===== src/rtl/serial_adder_pkg.sv =====
// Shared definitions for the bit-serial adder: FSM state encoding and width limit.
package serial_adder_pkg;

  // Largest operand width the serial adder is characterised for.
  localparam int unsigned SA_MAX_WIDTH = 32;

  // FSM encoding; the unused code 2'b11 recovers to S_IDLE on the next edge.
  typedef enum logic [1:0] {
    S_IDLE = 2'b00,
    S_ADD  = 2'b01,
    S_DONE = 2'b10
  } state_e;

endpackage


===== src/rtl/serial_adder_full_adder_bit.sv =====
// Full-adder bit slice built from two half-adder cells plus an OR.
//   half_add      : a, b -> sum = a^b, cout = a&b
//   full_adder_bit: a, b, cin -> sum = a^b^cin, cout = majority(a, b, cin)
// Purely combinational.

module half_add (
  input  logic a,
  input  logic b,
  output logic sum,
  output logic cout
);

  assign sum  = a ^ b;
  assign cout = a & b;

endmodule

module full_adder_bit (
  input  logic a,
  input  logic b,
  input  logic cin,
  output logic sum,
  output logic cout
);

  logic s0;
  logic c0;
  logic c1;

  half_add u_ha0 (
    .a    (a),
    .b    (b),
    .sum  (s0),
    .cout (c0)
  );

  half_add u_ha1 (
    .a    (s0),
    .b    (cin),
    .sum  (sum),
    .cout (c1)
  );

  // The two half-adder carries are never both set, so OR yields the majority.
  assign cout = c0 | c1;

endmodule


===== src/rtl/serial_adder.sv =====
// Bit-serial WIDTH-bit adder, one result bit per clock, LSB first.
// Ports:
//   clk   : clock, rising edge
//   rst   : synchronous reset, active-high
//   start : request, sampled only in IDLE; captures a, b, cin
//   a, b  : WIDTH-bit operands
//   cin   : carry-in
//   busy  : high while in ADD or DONE
//   done  : one-cycle pulse; sum/cout valid in that cycle
//   sum   : registered result, held until the next completion
//   cout  : registered carry-out, held until the next completion
// WIDTH legal range is 2..SA_MAX_WIDTH.

module serial_adder
  import serial_adder_pkg::*;
#(
  parameter int unsigned WIDTH = 8
) (
  input  logic             clk,
  input  logic             rst,
  input  logic             start,
  input  logic [WIDTH-1:0] a,
  input  logic [WIDTH-1:0] b,
  input  logic             cin,
  output logic             busy,
  output logic             done,
  output logic [WIDTH-1:0] sum,
  output logic             cout
);

  localparam int unsigned CW = $clog2(WIDTH);

  state_e           state;
  state_e           next_state;

  logic [WIDTH-1:0] sh_a;
  logic [WIDTH-1:0] sh_b;
  // Only the upper WIDTH-1 partial bits need storing; the new bit completes the word.
  logic [WIDTH-2:0] sh_s;
  logic             carry;
  logic [CW-1:0]    cnt;

  logic             s_c;
  logic             c_c;
  logic             last_bit_c;
  logic [WIDTH-1:0] sum_next_c;
  logic             busy_c;
  logic             done_c;

  full_adder_bit u_fab (
    .a    (sh_a[0]),
    .b    (sh_b[0]),
    .cin  (carry),
    .sum  (s_c),
    .cout (c_c)
  );

  assign last_bit_c = (state == S_ADD) && (cnt == CW'(WIDTH - 1));
  assign sum_next_c = {s_c, sh_s};

  // State register.
  always_ff @(posedge clk) begin
    if (rst) begin
      state <= S_IDLE;
    end else begin
      state <= next_state;
    end
  end

  // Next-state logic.
  always_comb begin
    next_state = state;
    case (state)
      S_IDLE:  if (start) next_state = S_ADD;
      S_ADD:   if (last_bit_c) next_state = S_DONE;
      S_DONE:  next_state = S_IDLE;
      default: next_state = S_IDLE;
    endcase
  end

  // Output decode from the upcoming state, so the registered flags track the state.
  always_comb begin
    busy_c = 1'b0;
    done_c = 1'b0;
    case (next_state)
      S_ADD:  busy_c = 1'b1;
      S_DONE: begin
        busy_c = 1'b1;
        done_c = 1'b1;
      end
      default: ;
    endcase
  end

  // Status output registers.
  always_ff @(posedge clk) begin
    if (rst) begin
      busy <= 1'b0;
      done <= 1'b0;
    end else begin
      busy <= busy_c;
      done <= done_c;
    end
  end

  // Operand/sum shift registers, carry flop, bit counter and result registers.
  always_ff @(posedge clk) begin
    if (rst) begin
      sh_a  <= '0;
      sh_b  <= '0;
      sh_s  <= '0;
      carry <= 1'b0;
      cnt   <= '0;
      sum   <= '0;
      cout  <= 1'b0;
    end else begin
      case (state)
        S_IDLE: begin
          if (start) begin
            sh_a  <= a;
            sh_b  <= b;
            carry <= cin;
            sh_s  <= '0;
            cnt   <= '0;
          end
        end
        S_ADD: begin
          sh_a  <= {1'b0, sh_a[WIDTH-1:1]};
          sh_b  <= {1'b0, sh_b[WIDTH-1:1]};
          sh_s  <= sum_next_c[WIDTH-1:1];
          carry <= c_c;
          if (last_bit_c) begin
            cnt  <= '0;
            sum  <= sum_next_c;
            cout <= c_c;
          end else begin
            cnt <= cnt + CW'(1);
          end
        end
        default: ;
      endcase
    end
  end

endmodule


===== config.mk =====
export PLATFORM = asap7
export DESIGN_NAME = serial_adder
export DESIGN_NICKNAME = d
export VERILOG_FILES = /design/src/rtl/serial_adder_pkg.sv /design/src/rtl/serial_adder_full_adder_bit.sv /design/src/rtl/serial_adder.sv
export SDC_FILE = /design/constraint.sdc
export NUM_CORES = 1
export LEC_CHECK = 0
export BUFFER_PORTS_ARGS = -buffer_cell BUFx2_ASAP7_75t_R
export CORE_ASPECT_RATIO = 0.7
export CORE_UTILIZATION = 56
export CORNER = WC
export DETAILED_ROUTE_END_ITERATION = 12
export PLACE_DENSITY = 0.8
export SYNTH_ARGS = -nofsm -noshare
export SYNTH_HDL_FRONTEND = slang
export SYNTH_SLANG_ARGS = --single-unit
export TNS_END_PERCENT = 1

===== constraint.sdc =====
# times in ps, capacitances in fF
create_clock -name clk -period 380 [get_ports clk]
set_input_delay 114 -clock clk [delete_from_list [all_inputs] [get_ports clk]]
set_output_delay 114 -clock clk [all_outputs]
set_load 1 [all_outputs]

# Yosys cells after proc, flatten, opt, wreduce, memory -nomap -nowiden
# Cells that the tools add are included.
# totals
reg_bits	40
inputBits	20
output_inout_bits	11
elab_cells	43
# classes
addsub	1
eq_ne	5
mux	16
bitwise	5
n_reduce_logical	6
# ops
operator	n
$pmux W8 S2	2
$mux W8	2
$pmux W7 S2	1
$mux W7	1
$mux W3	2
$pmux W3 S2	1
$eq A2 B1 Y1 const B	2
$mux W2	2
$pmux W2 S2	1
$reduce_and A2 Y1	2
$add A3 B1 Y3 const B	1
$eq A3 B3 Y1 const B	1
$mux W1	3
$and A1 B1 Y1	2
$eq A2 B2 Y1 const B	1
$logic_not A2 Y1	1
$ne A2 B2 Y1 const B	1
$pmux W1 S2	1
$reduce_bool A2 Y1	1
$reduce_or A2 Y1	1
$xor A1 B1 Y1	2
$logic_and A1 B1 Y1	1
$or A1 B1 Y1	1

# Depth between registers and ports, before layout
# Gate-level depths: netlist of the first run.
# depth
depth_word	7
mapped_depth	6
ltp_nobuf	4

# Hierarchy
# Synthesis of the first run repeated with hierarchy kept, for this count alone.
# unflattened
hier_cells	201
area_unflattened_um2	27.921
# by_module_without_submodules
module	n_inst	cells_each	area_per_inst_um2	seq_area_each_um2
serial_adder	1	196	27.221	11.372
half_add	2	2	0.262	0.000
full_adder_bit	1	1	0.175	0.000

# Worst setup path after synthesis of the first run
# OpenSTA, ideal clock, no wires.
# synth_timing
kind	reg-to-reg
start	reg state[0]
end	reg cnt[1]
setup_ps	29.7
arrival_time_ps	291.3
required_ps	350.3
setup_slack_ps	59.0
stages_incl_launch_ff	6
n_path_buf	1
synth_period_minus_slack_ps	321.0
path_cell_list	DFFHQNx1 INVx4 OA21x2 BUFx12f OA211x2 NOR2x2
# synth_via
elab_chain_cells	4
elab_cells_between_ends	8
cone_classes	eq/ne: 2; mux: 2; reduce/logical: 4
# synth_rtl
element	line_no	source
from (decl)	serial_adder.sv:33	state_e state;
from (signal assigned)	serial_adder.sv:66	state <= next_state;
$eq A2 B1 Y1	serial_adder.sv:58, serial_adder.sv:117	
$logic_and A1 B1 Y1	serial_adder.sv:58	assign last_bit_c = (state == S_ADD) && (cnt == CW'(WIDTH - 1));
$mux W3	serial_adder.sv:132	if (last_bit_c) begin
$pmux W3 S2	serial_adder.sv:117	case (state)
to (signal assigned)	serial_adder.sv:137	cnt <= cnt + CW'(1);
to (decl)	serial_adder.sv:41	logic [CW-1:0] cnt;
# Several ways; a longest one is shown, not always the timed one.
# A chain may end at the register's enable or synchronous reset.

# Worst setup path in the final report of the first run
# layout_timing
start	reg state[0]
end	reg sh_b[0]
# layout_via
elab_chain_cells	3
elab_cells_between_ends	6
cone_classes	eq/ne: 2; mux: 1; reduce/logical: 3
# layout_rtl
element	line_no	source
$eq A2 B1 Y1 or $logic_not A2 Y1 (tied branches)	serial_adder.sv:117	
$reduce_bool A2 Y1 (no line) or $ne A2 B2 Y1 (tied branches)	n/a	
$reduce_and A2 Y1 (no line)	n/a	
to (signal assigned)	serial_adder.sv:129	sh_b <= {1'b0, sh_b[WIDTH-1:1]};
to (decl)	serial_adder.sv:37	logic [WIDTH-1:0] sh_b;
# Several ways; a longest one is shown, not always the timed one.

==> impl_metrics.env, run 1 <==
export IMPL_worst_endpoint_required_ps=434
export IMPL_fillers=226
export IMPL_syn_nets=199
export IMPL_cts_made_buffers=5
export IMPL_synth_cells=178
export IMPL_fin_crit_sh_pct=92.9
export IMPL_worst_setup_hold_path_clk_slew_ps=53
export IMPL_post_place_cells=241
export IMPL_r2r_cells=5
export IMPL_final_antenna_net_count=0
export IMPL_power_density_nw_per_um2=5900
export IMPL_p_leak_nw=328
export IMPL_power_switching_uw=46.8
export IMPL_gp_congestion=0.479
export IMPL_hold_path_class="input pin to flip-flop"
export IMPL_syn_to_final_growth_pct=11.3
export IMPL_internal_power_uw=126
export IMPL_fin_worst_skew_ps=8.41
export IMPL_post_layout_nonfiller_instances=249
export IMPL_synthFlopType="DFFHQNx1_ASAP7_75t_R"
export IMPL_antenna_cells_inserted=0
export IMPL_vias_post_dr=1662
export IMPL_coreArea_um2=44.0
export IMPL_route_detailed_wl_per_inst_um=1.66
export IMPL_synth_largest_type_area_fraction_pct=43.0
export IMPL_detail_route_vias_per_cell=6.67
export IMPL_synth_area_leaders="DFFHQNx1_ASAP7_75t_R, AOI221x1_ASAP7_75t_R, OA21x2_ASAP7_75t_R"
export IMPL_grt_start_max_net_pins=30
export IMPL_mean_instance_size_in_the_synthesized_netlist_um2=0.148
export IMPL_yosysSeqAreaShare_pct=43.0
export IMPL_worstSetupStartpoint="state[0]$_SDFF_PP0_"
export IMPL_detailedRoute_firstIterationViolations=50
export IMPL_multi_input_area_um2=12.5
export IMPL_synth_cell_area_um2=26.4
export IMPL_cts_path_max_buffers=2
export IMPL_worstPathCellList="INVx4 > NAND2x2 > BUFx3 > OA21x2 > AOI221x1"
export IMPL_number_of_global_route_vias_before_repair=1635
export IMPL_post_route_cells_drive_above_1_share_pct=39.7
export IMPL_detailed_place_area_um2=28.7
export IMPL_wire_length_of_the_first_global_routing_pass_um=717
export IMPL_design_final_nets=230
export IMPL_setup_viol_count_final=0
export IMPL_port_buffer_count=30
export IMPL_place_detailed_hpwl_um=305
export IMPL_grt_overflow_total=0
export IMPL_synth_common_cells="DFFHQNx1_ASAP7_75t_R, INVx1_ASAP7_75t_R, OA21x2_ASAP7_75t_R, NAND2x1_ASAP7_75t_R, AOI221x1_ASAP7_75t_R"
export IMPL_irDropWorstVdd_mv=1.96
export IMPL_grtUsageTotal_pct=7.21
export IMPL_clock_power_share_pct=24.4
export IMPL_yosys_cell_types_count=29
export IMPL_count_of_h_tree_levels_built_during_cts=2
export IMPL_timing_rr_end="sh_b[0]$_SDFFE_PP0P_"
export IMPL_slew_viol_final=0
export IMPL_initial_core_utilization_pct=60.0
export IMPL_cpPeakStageDelay_ps=115
export IMPL_dieHeight_um=7.75
export IMPL_endpoint="sh_b[0]$_SDFFE_PP0P_"
export IMPL_clock_latency_ps=78
export IMPL_die_area_um2=79.1
export IMPL_cp_max_fo=29
export IMPL_worst_setup_start_kind="flip-flop"
export IMPL_cts_tree="built"
export IMPL_ys_seq_elements=39
export IMPL_power_frac_comb_pct=15.7
export IMPL_overall_power_after_layout_uw=173
export IMPL_power_share_switching_pct=27.0
export IMPL_synth_largest_area_cell="DFFHQNx1_ASAP7_75t_R"
export IMPL_synth_most_common_cell="DFFHQNx1_ASAP7_75t_R"
export IMPL_sequential_cell_area_um2=11.4
export IMPL_slew_headroom_pct=53.7
export IMPL_chipWidth_um=10.2
export IMPL_critPathArrivalTime_ps=407
export IMPL_placementRows=20
export IMPL_status="completed"
export IMPL_timing_worst_setup_path_type="flip-flop to flip-flop"
export IMPL_max_cap_viol_count=0
export IMPL_design_area_um2=29.4
export IMPL_async_sr_flop_fraction_pct=0
export IMPL_drt_first_pass_iters=4
export IMPL_hold_viol_final=0
export IMPL_r2r_start="state[0]$_SDFF_PP0_"
export IMPL_internal_reg_to_reg_setup_slack_ps=27
export IMPL_postRouteWirelength_um=413
export IMPL_num_io_pins=31
export IMPL_slowest_cell_on_the_critical_path="DFFHQNx1_ASAP7_75t_R"
export IMPL_cp_end_kind="flip-flop"
export IMPL_pwr_share_seq_pct=59.9
export IMPL_clock_tree_root_cell="BUFx2_ASAP7_75t_R"
export IMPL_cts_sink_count=39
export IMPL_worst_pin_slew_ps=148
export IMPL_min_period_ps=353
export IMPL_postLayoutSetupSlackWorst_ps=27.1
export IMPL_dp_worst_setup_slack_ps=29.8
export IMPL_timing_setup_tns_ps=0
export IMPL_max_clock_freq_ghz=2.83
export IMPL_drt_drc_violations_left=0
export IMPL_yosysWarnings=1
export IMPL_rsz0062_at_grt="false"
flip-flops by register name, indices dropped and copies added (netlist names):
register,flops
busy,1
carry,1
cnt,3
cout,1
sh_a,8
sh_b,8
sh_s,7
state,2
sum,8
worst min-delay path by stage:
stage                              from                   end  slack, ps  cells past startpoint
finish                             a[0]  sh_a[0]$_SDFFE_PP0P_         71                      3
global route                       b[3]  sh_b[3]$_SDFFE_PP0P_         65                      3
CTS                                b[5]  sh_b[5]$_SDFFE_PP0P_         68                      3
detailed placement  sum[0]$_SDFFE_PP0P_   sum[0]$_SDFFE_PP0P_         78                      1
global placement    sum[0]$_SDFFE_PP0P_   sum[0]$_SDFFE_PP0P_         77                      1
floorplan             cout$_SDFFE_PP0P_     cout$_SDFFE_PP0P_         76                      1
critical path: cells and delay by family (launching register included):
kind,cells,cell delay [ps]
AO/OA/AOI/OAI,2,83
buffers and inverters,2,103
flip-flops,1,115
AND/OR/NAND/NOR,1,20
layout by cell type (no fill, tap or decap):
master / count
INVx3_ASAP7_75t_R: 2
AO21x1_ASAP7_75t_R: 10
AOI21x1_ASAP7_75t_R: 9
NOR3x1_ASAP7_75t_R: 1
DFFHQNx2_ASAP7_75t_R: 1
FAx1_ASAP7_75t_R: 1
OR4x2_ASAP7_75t_R: 1
AOI221x1_ASAP7_75t_R: 15
OA211x2_ASAP7_75t_R: 4
NAND2x2_ASAP7_75t_R: 1
AND2x2_ASAP7_75t_R: 9
AOI211x1_ASAP7_75t_R: 1
OA21x2_ASAP7_75t_R: 17
OR4x1_ASAP7_75t_R: 2
BUFx2_ASAP7_75t_R: 40
BUFx6f_ASAP7_75t_R: 1
DFFHQNx1_ASAP7_75t_R: 38
BUFx3_ASAP7_75t_R: 3
NOR2x1_ASAP7_75t_R: 2
NOR2x2_ASAP7_75t_R: 1
AND3x1_ASAP7_75t_R: 1
NAND2x1_ASAP7_75t_R: 16
INVx1_ASAP7_75t_R: 18
INVx4_ASAP7_75t_R: 1
AND4x2_ASAP7_75t_R: 2
OAI22x1_ASAP7_75t_R: 7
OAI21x1_ASAP7_75t_R: 1
OR3x1_ASAP7_75t_R: 4
layout make-up:
cell class                 count  share of cell area (%)
tap                           40                    3.97
sequential                    39                    38.7
clock buffer                   6                    1.49
inverter                      20                    3.22
multi-input combinational    105                    42.5
clock inverter                 1                   0.248
timing repair buffer          38                    9.82
timing repair:
| item | in CTS | in global routing |
|---|---|---|
| cloned | 0 | 0 |
| setup endpoints to repair | 1 | 1 |
| setup buffers | 0 | 1 |
| hold buffers | 0 | 0 |
| gates resized for setup | 1 | 0 |
through the flow:
step / utilization, % / hold slack [ps]
final: 66.8 / 71.2
after global routing: 66.8 / 65.1
after CTS: 66.5 / 67.6
after detailed placement: 65.3 / 78.2
after global placement: 65.3 / 77.3
after floorplan: - / 75.6
kinds of logic after synthesis:
kind of cell	after synthesis	synth area share, %
DFF	39	43.0
buffers and inverters	34	9.60
adders and majority gates	1	0.773
AOI/OAI and AO/OA	64	32.2
and+or+nand+nor	40	14.4
layer usage:
layer	up-vias	wire, µm	track usage, %
M7	-	0	0
M6	0	0	0
M5	0	22	3.38
M4	24	33	3.02
M3	69	190	13.1
M2	889	168	16.2
M1	680	-	-
power groups by stage:
stage          logic, mW  clock network, mW  registers, mW
6_report          0.0272             0.0424          0.104
5_1_grt           0.0288             0.0461          0.104
4_1_cts           0.0273             0.0433          0.104
3_5_place_dp      0.0271                  0          0.108
3_3_place_gp      0.0267                  0          0.108
2_1_floorplan     0.0240                  0          0.107
No activity file was read; power rests on OpenSTA's default activity.
==> run 2: changes to the inputs <==
- GPL_TIMING_DRIVEN: not set -> 0
- PLACE_DENSITY: 0.8 -> not set
- PLACE_DENSITY_LB_ADDON: not set -> 0.12
- clock period: 380 -> 359 ps (I/O delays scaled with it)
==> run 2 against run 1 <==
- worst setup slack worse by 15 ps
- non-clock buffer count up 7
- die area unchanged
- register-to-register slack worse by 15 ps
- critical endpoint is now done
- critical path type is now flip-flop to output port
- flip-flop and latch count unchanged
- largest cell class unchanged
- largest power group unchanged
==> impl_metrics.env, run 2 (synthesis results as in run 1) <==
export IMPL_wire_length_of_the_first_global_routing_pass_um=729
export IMPL_die_area_um2=79.1
export IMPL_cts_tree="built"
export IMPL_rsz0062_at_grt="false"
export IMPL_fillers=236
export IMPL_syn_to_final_growth_pct=17.9
export IMPL_drt_drc_violations_left=0
export IMPL_cts_made_buffers=5
export IMPL_number_of_global_route_vias_before_repair=1642
export IMPL_detail_route_vias_per_cell=6.57
export IMPL_timing_setup_tns_ps=0
export IMPL_clock_latency_ps=79
export IMPL_hold_path_class="input pin to flip-flop"
export IMPL_post_route_cells_drive_above_1_share_pct=41.5
export IMPL_final_antenna_net_count=0
export IMPL_slew_headroom_pct=64.8
export IMPL_slew_viol_final=0
export IMPL_chipWidth_um=10.2
export IMPL_coreArea_um2=44.0
export IMPL_postRouteWirelength_um=440
export IMPL_vias_post_dr=1689
export IMPL_multi_input_area_um2=12.5
export IMPL_cp_max_fo=2
export IMPL_route_detailed_wl_per_inst_um=1.71
export IMPL_sequential_cell_area_um2=11.4
export IMPL_setup_viol_count_final=0
export IMPL_worst_setup_start_kind="flip-flop"
export IMPL_place_detailed_hpwl_um=328
export IMPL_cts_hold_fix_buffers=0
export IMPL_gp_congestion=0.510
export IMPL_antenna_cells_inserted=0
export IMPL_timing_worst_setup_path_type="flip-flop to output port"
export IMPL_status="completed"
export IMPL_count_of_h_tree_levels_built_during_cts=2
export IMPL_final_core_utilization_pct=70.8
export IMPL_detailedRoute_firstIterationViolations=17
export IMPL_fin_worst_skew_ps=7.21
export IMPL_grtUsageTotal_pct=7.29
export IMPL_worst_endpoint_required_ps=251
export IMPL_worst_pin_slew_ps=113
export IMPL_dieHeight_um=7.75
export IMPL_p_leak_nw=367
export IMPL_cts_path_max_buffers=2
export IMPL_dp_worst_setup_slack_ps=15.3
export IMPL_biggestRegsByFlops="sh_a (8), sh_b (8), sum (8)"
export IMPL_critPathArrivalTime_ps=239
export IMPL_placementRows=20
export IMPL_min_period_ps=347
export IMPL_grt_overflow_total=0
export IMPL_max_clock_freq_ghz=2.89
export IMPL_drt_first_pass_iters=2
export IMPL_hold_viol_final=0
export IMPL_num_io_pins=31
export IMPL_fin_crit_sh_pct=96.5
export IMPL_final_cell_mix="BUFx2_ASAP7_75t_R, DFFHQNx1_ASAP7_75t_R, INVx1_ASAP7_75t_R"
export IMPL_grt_start_max_net_pins=13
export IMPL_design_final_nets=237
export IMPL_port_buffer_count=30
export IMPL_irDropWorstVdd_mv=2.42
export IMPL_postLayoutSetupSlackWorst_ps=12.4
export IMPL_power_density_nw_per_um2=6950
export IMPL_cp_end_kind="output port"
export IMPL_cts_sink_count=39
export IMPL_max_cap_viol_count=0
export IMPL_mostFrequentLayoutCell="BUFx2_ASAP7_75t_R"
export IMPL_clock_tree_root_cell="BUFx2_ASAP7_75t_R"
export IMPL_initial_core_utilization_pct=60.0
export IMPL_worst_setup_hold_path_clk_slew_ps=58
run 2: final timing paths:
path                            slack, ps              endpoint  cells after the start                 from
worst max-delay path                   12                  done                      3  state[1]$_SDFF_PP0_
worst min register to register         77   sum[2]$_SDFFE_PP0P_                      1  sum[2]$_SDFFE_PP0P_
worst max register to register         13   cnt[1]$_SDFFE_PP0P_                      5  state[0]$_SDFF_PP0_
worst min-delay path                   61  sh_b[4]$_SDFFE_PP0P_                      3                 b[4]
run 2: timing repair:
action | CTS | global route
setup endpoints to repair | 1 | 8
setup buffers | 1 | 0
gates resized for setup | 0 | 3
run 2: area by class of cell:
class | count | area share [%]
Timing Repair Buffer | 31 | 7.30
Sequential cell | 39 | 36.5
Tap cell | 40 | 3.74
Inverter | 20 | 3.04
Clock buffer | 8 | 3.32
Multi-Input combinational cell | 105 | 40.1
Buffer | 14 | 5.94
run 2: layer usage:
| metal | track usage (%) | routed length, µm | vias up |
|---|---|---|---|
| M5 | 2.49 | 18 | 0 |
| M4 | 2.81 | 38 | 22 |
| M6 | 0 | 0 | 0 |
| M7 | 0 | 0 | - |
| M2 | 18.1 | 195 | 891 |
| M1 | - | - | 695 |
| M3 | 12.6 | 188 | 81 |
run 2: where the power goes:
part / switching [mW] / total (mW) / internal, mW
Clock: 0.0334 / 0.0742 / 0.0408
Combinational: 0.0162 / 0.0325 / 0.0161
Sequential: 0.00373 / 0.110 / 0.106
run 2: worst max-delay path: stages, from the launching register on:
cell and delay [ps]:
DFFHQNx1_ASAP7_75t_R 91, BUFx6f_ASAP7_75t_R 34, INVx3_ASAP7_75t_R 10, BUFx2_ASAP7_75t_R 25
run 2: through the flow:
step | instance area (µm²) | hold WS, ps | power [mW] | cells
2_1_floorplan | 26.4 | 75.6 | 0.139 | 178
3_3_place_gp | 29.8 | 77.7 | 0.145 | 248
3_5_place_dp | 29.8 | 78.4 | 0.146 | 248
4_1_cts | 30.9 | 60.1 | 0.217 | 257
5_1_grt | 31.2 | 57.2 | 0.222 | 257
6_report | 31.2 | 61.3 | 0.217 | 257
==> run 3: changes to the inputs <==
- CORE_UTILIZATION: 56 -> 40
- clock period: 359 -> 430 ps (I/O delays scaled with it)
==> run 3 against run 2 <==
- flip-flop and latch count did not move
- global-route usage fell by 1.3 points
- die area grew 30%
- core utilization shrank 22 points
- highest routed layer unchanged
- register-to-register slack gained 66 ps
- largest power group unchanged
==> impl_metrics.env, run 3 (synthesis results as in run 1) <==
export IMPL_postCtsSetupRepairBufs=0
export IMPL_pwr_share_seq_pct=55.7
export IMPL_wire_length_of_the_first_global_routing_pass_um=778
export IMPL_detailedRoute_firstIterationViolations=42
export IMPL_cpPeakStageDelay_ps=90
export IMPL_p_leak_nw=351
export IMPL_cts_hold_fix_buffers=0
export IMPL_drt_drc_violations_left=0
export IMPL_num_io_pins=31
export IMPL_groute_layer_m4_usage_pct=2.16
export IMPL_hold_path_class="flip-flop to flip-flop"
export IMPL_fin_crit_sh_pct=88.0
export IMPL_highest_utilization_routing_layer_at_the_global_route_stage="M2"
export IMPL_max_cap_viol_count=0
export IMPL_rsz0062_at_grt="false"
export IMPL_final_antenna_net_count=0
export IMPL_use_m2_pct=13.8
export IMPL_route_detailed_wl_per_inst_um=1.74
export IMPL_syn_to_final_growth_pct=16.3
export IMPL_port_buffer_count=30
export IMPL_timing_worst_setup_path_type="flip-flop to output port"
export IMPL_number_of_global_route_vias_before_repair=1696
export IMPL_cts_sink_count=39
export IMPL_cts_resized=0
export IMPL_vias_post_dr=1717
export IMPL_detailed_place_area_um2=30.0
export IMPL_post_route_cells_drive_above_1_share_pct=41.2
export IMPL_cts_path_max_buffers=2
export IMPL_die_area_um2=103
export IMPL_slew_viol_final=0
export IMPL_grt_overflow_total=0
export IMPL_drt_first_pass_iters=3
export IMPL_placementRows=24
export IMPL_final_cell_mix="BUFx2_ASAP7_75t_R, DFFHQNx1_ASAP7_75t_R, INVx1_ASAP7_75t_R"
export IMPL_antenna_cells_inserted=0
export IMPL_worst_endpoint_required_ps=301
export IMPL_clock_tree_root_cell="BUFx2_ASAP7_75t_R"
export IMPL_detail_route_vias_per_cell=6.50
export IMPL_place_detailed_hpwl_um=337
export IMPL_cts_made_buffers=5
export IMPL_design_final_nets=236
export IMPL_dieHeight_um=8.80
export IMPL_initial_core_utilization_pct=42.2
export IMPL_count_of_h_tree_levels_built_during_cts=2
export IMPL_worst_pin_slew_ps=121
export IMPL_slew_headroom_pct=62.0
export IMPL_coreArea_um2=62.6
export IMPL_max_clock_freq_ghz=2.64
export IMPL_gp_congestion=0.541
export IMPL_power_share_switching_pct=25.9
export IMPL_irDropWorstVdd_mv=1.43
export IMPL_gr_usage_m3_pct=10.6
export IMPL_grtUsageTotal_pct=5.98
export IMPL_postRouteWirelength_um=460
export IMPL_cp_end_kind="output port"
export IMPL_setup_viol_count_final=0
export IMPL_internal_power_uw=122
export IMPL_design_area_um2=30.7
export IMPL_power_switching_uw=42.8
export IMPL_power_density_nw_per_um2=5370
export IMPL_grt_start_max_net_pins=12
export IMPL_critPathArrivalTime_ps=250
export IMPL_worst_setup_start_kind="flip-flop"
export IMPL_clock_latency_ps=78
export IMPL_chipWidth_um=11.7
export IMPL_timing_setup_tns_ps=0
export IMPL_power_frac_comb_pct=16.0
export IMPL_fin_worst_skew_ps=7.06
export IMPL_status="completed"
export IMPL_slowest_cell_on_the_critical_path="DFFHQNx1_ASAP7_75t_R"
export IMPL_worstPathCellList="BUFx6f > INVx3 > BUFx2"
export IMPL_worst_setup_hold_path_clk_slew_ps=54
export IMPL_hold_viol_final=0
export IMPL_clock_power_share_pct=28.3
export IMPL_min_period_ps=379
export IMPL_mostFrequentLayoutCell="BUFx2_ASAP7_75t_R"
export IMPL_biggestRegsByFlops="sh_a (8), sh_b (8), sum (8)"
export IMPL_cp_max_fo=10
export IMPL_cts_tree="built"
-- run 3: power groups by stage --
stage	sequential (mW)	combinational [mW]	clock, mW
after floorplan	0.0949	0.0213	0
after global placement	0.0953	0.0262	0
after detailed placement	0.0954	0.0264	0
after CTS	0.0918	0.0265	0.0477
after global routing	0.0922	0.0277	0.0502
final	0.0918	0.0264	0.0467
-- run 3: critical path: cells and delay by family (launching register included) --
kind / cells / cell delay (ps)
flip-flops: 1 / 90
buffers and inverters: 3 / 81
-- run 3: layer usage --
metal | wire [µm] | share of wire (%)
M5 | 21 | 4.6
M3 | 205 | 45
M4 | 31 | 6.7
M7 | 0 | 0
M6 | 0 | 0
M2 | 202 | 44
-- run 3: metrics by stage --
stage	power [mW]	instances	setup WS [ps]	hold WS [ps]	util, %
2_1_floorplan	0.116	178	109	75.6	-
3_3_place_gp	0.121	256	66.0	77.7	47.9
3_5_place_dp	0.122	256	63.7	78.4	47.9
4_1_cts	0.166	264	46.9	77.9	49.0
5_1_grt	0.170	264	38.6	78.0	49.0
6_report	0.165	264	51.4	76.7	49.0
-- run 3: layout make-up --
class / instances / area [µm²]
Timing Repair Buffer: 30 / 2.19
Sequential cell: 39 / 11.4
Multi-Input combinational cell: 105 / 12.5
Inverter: 20 / 0.948
Tap cell: 48 / 1.40
Fill cell: 334 / 31.9
Clock buffer: 8 / 0.714
Buffer: 14 / 1.59
-- run 3: worst paths after layout --
path | endpoint | cells after the start | slack (ps) | startpoint
hold reg to reg | cout$_SDFFE_PP0P_ | 1 | 77 | cout$_SDFFE_PP0P_
setup reg to reg | cnt[1]$_SDFFE_PP0P_ | 5 | 78 | state[0]$_SDFF_PP0_
setup / recovery | done | 3 | 51 | state[1]$_SDFF_PP0_
hold / removal | cout$_SDFFE_PP0P_ | 1 | 77 | cout$_SDFFE_PP0P_
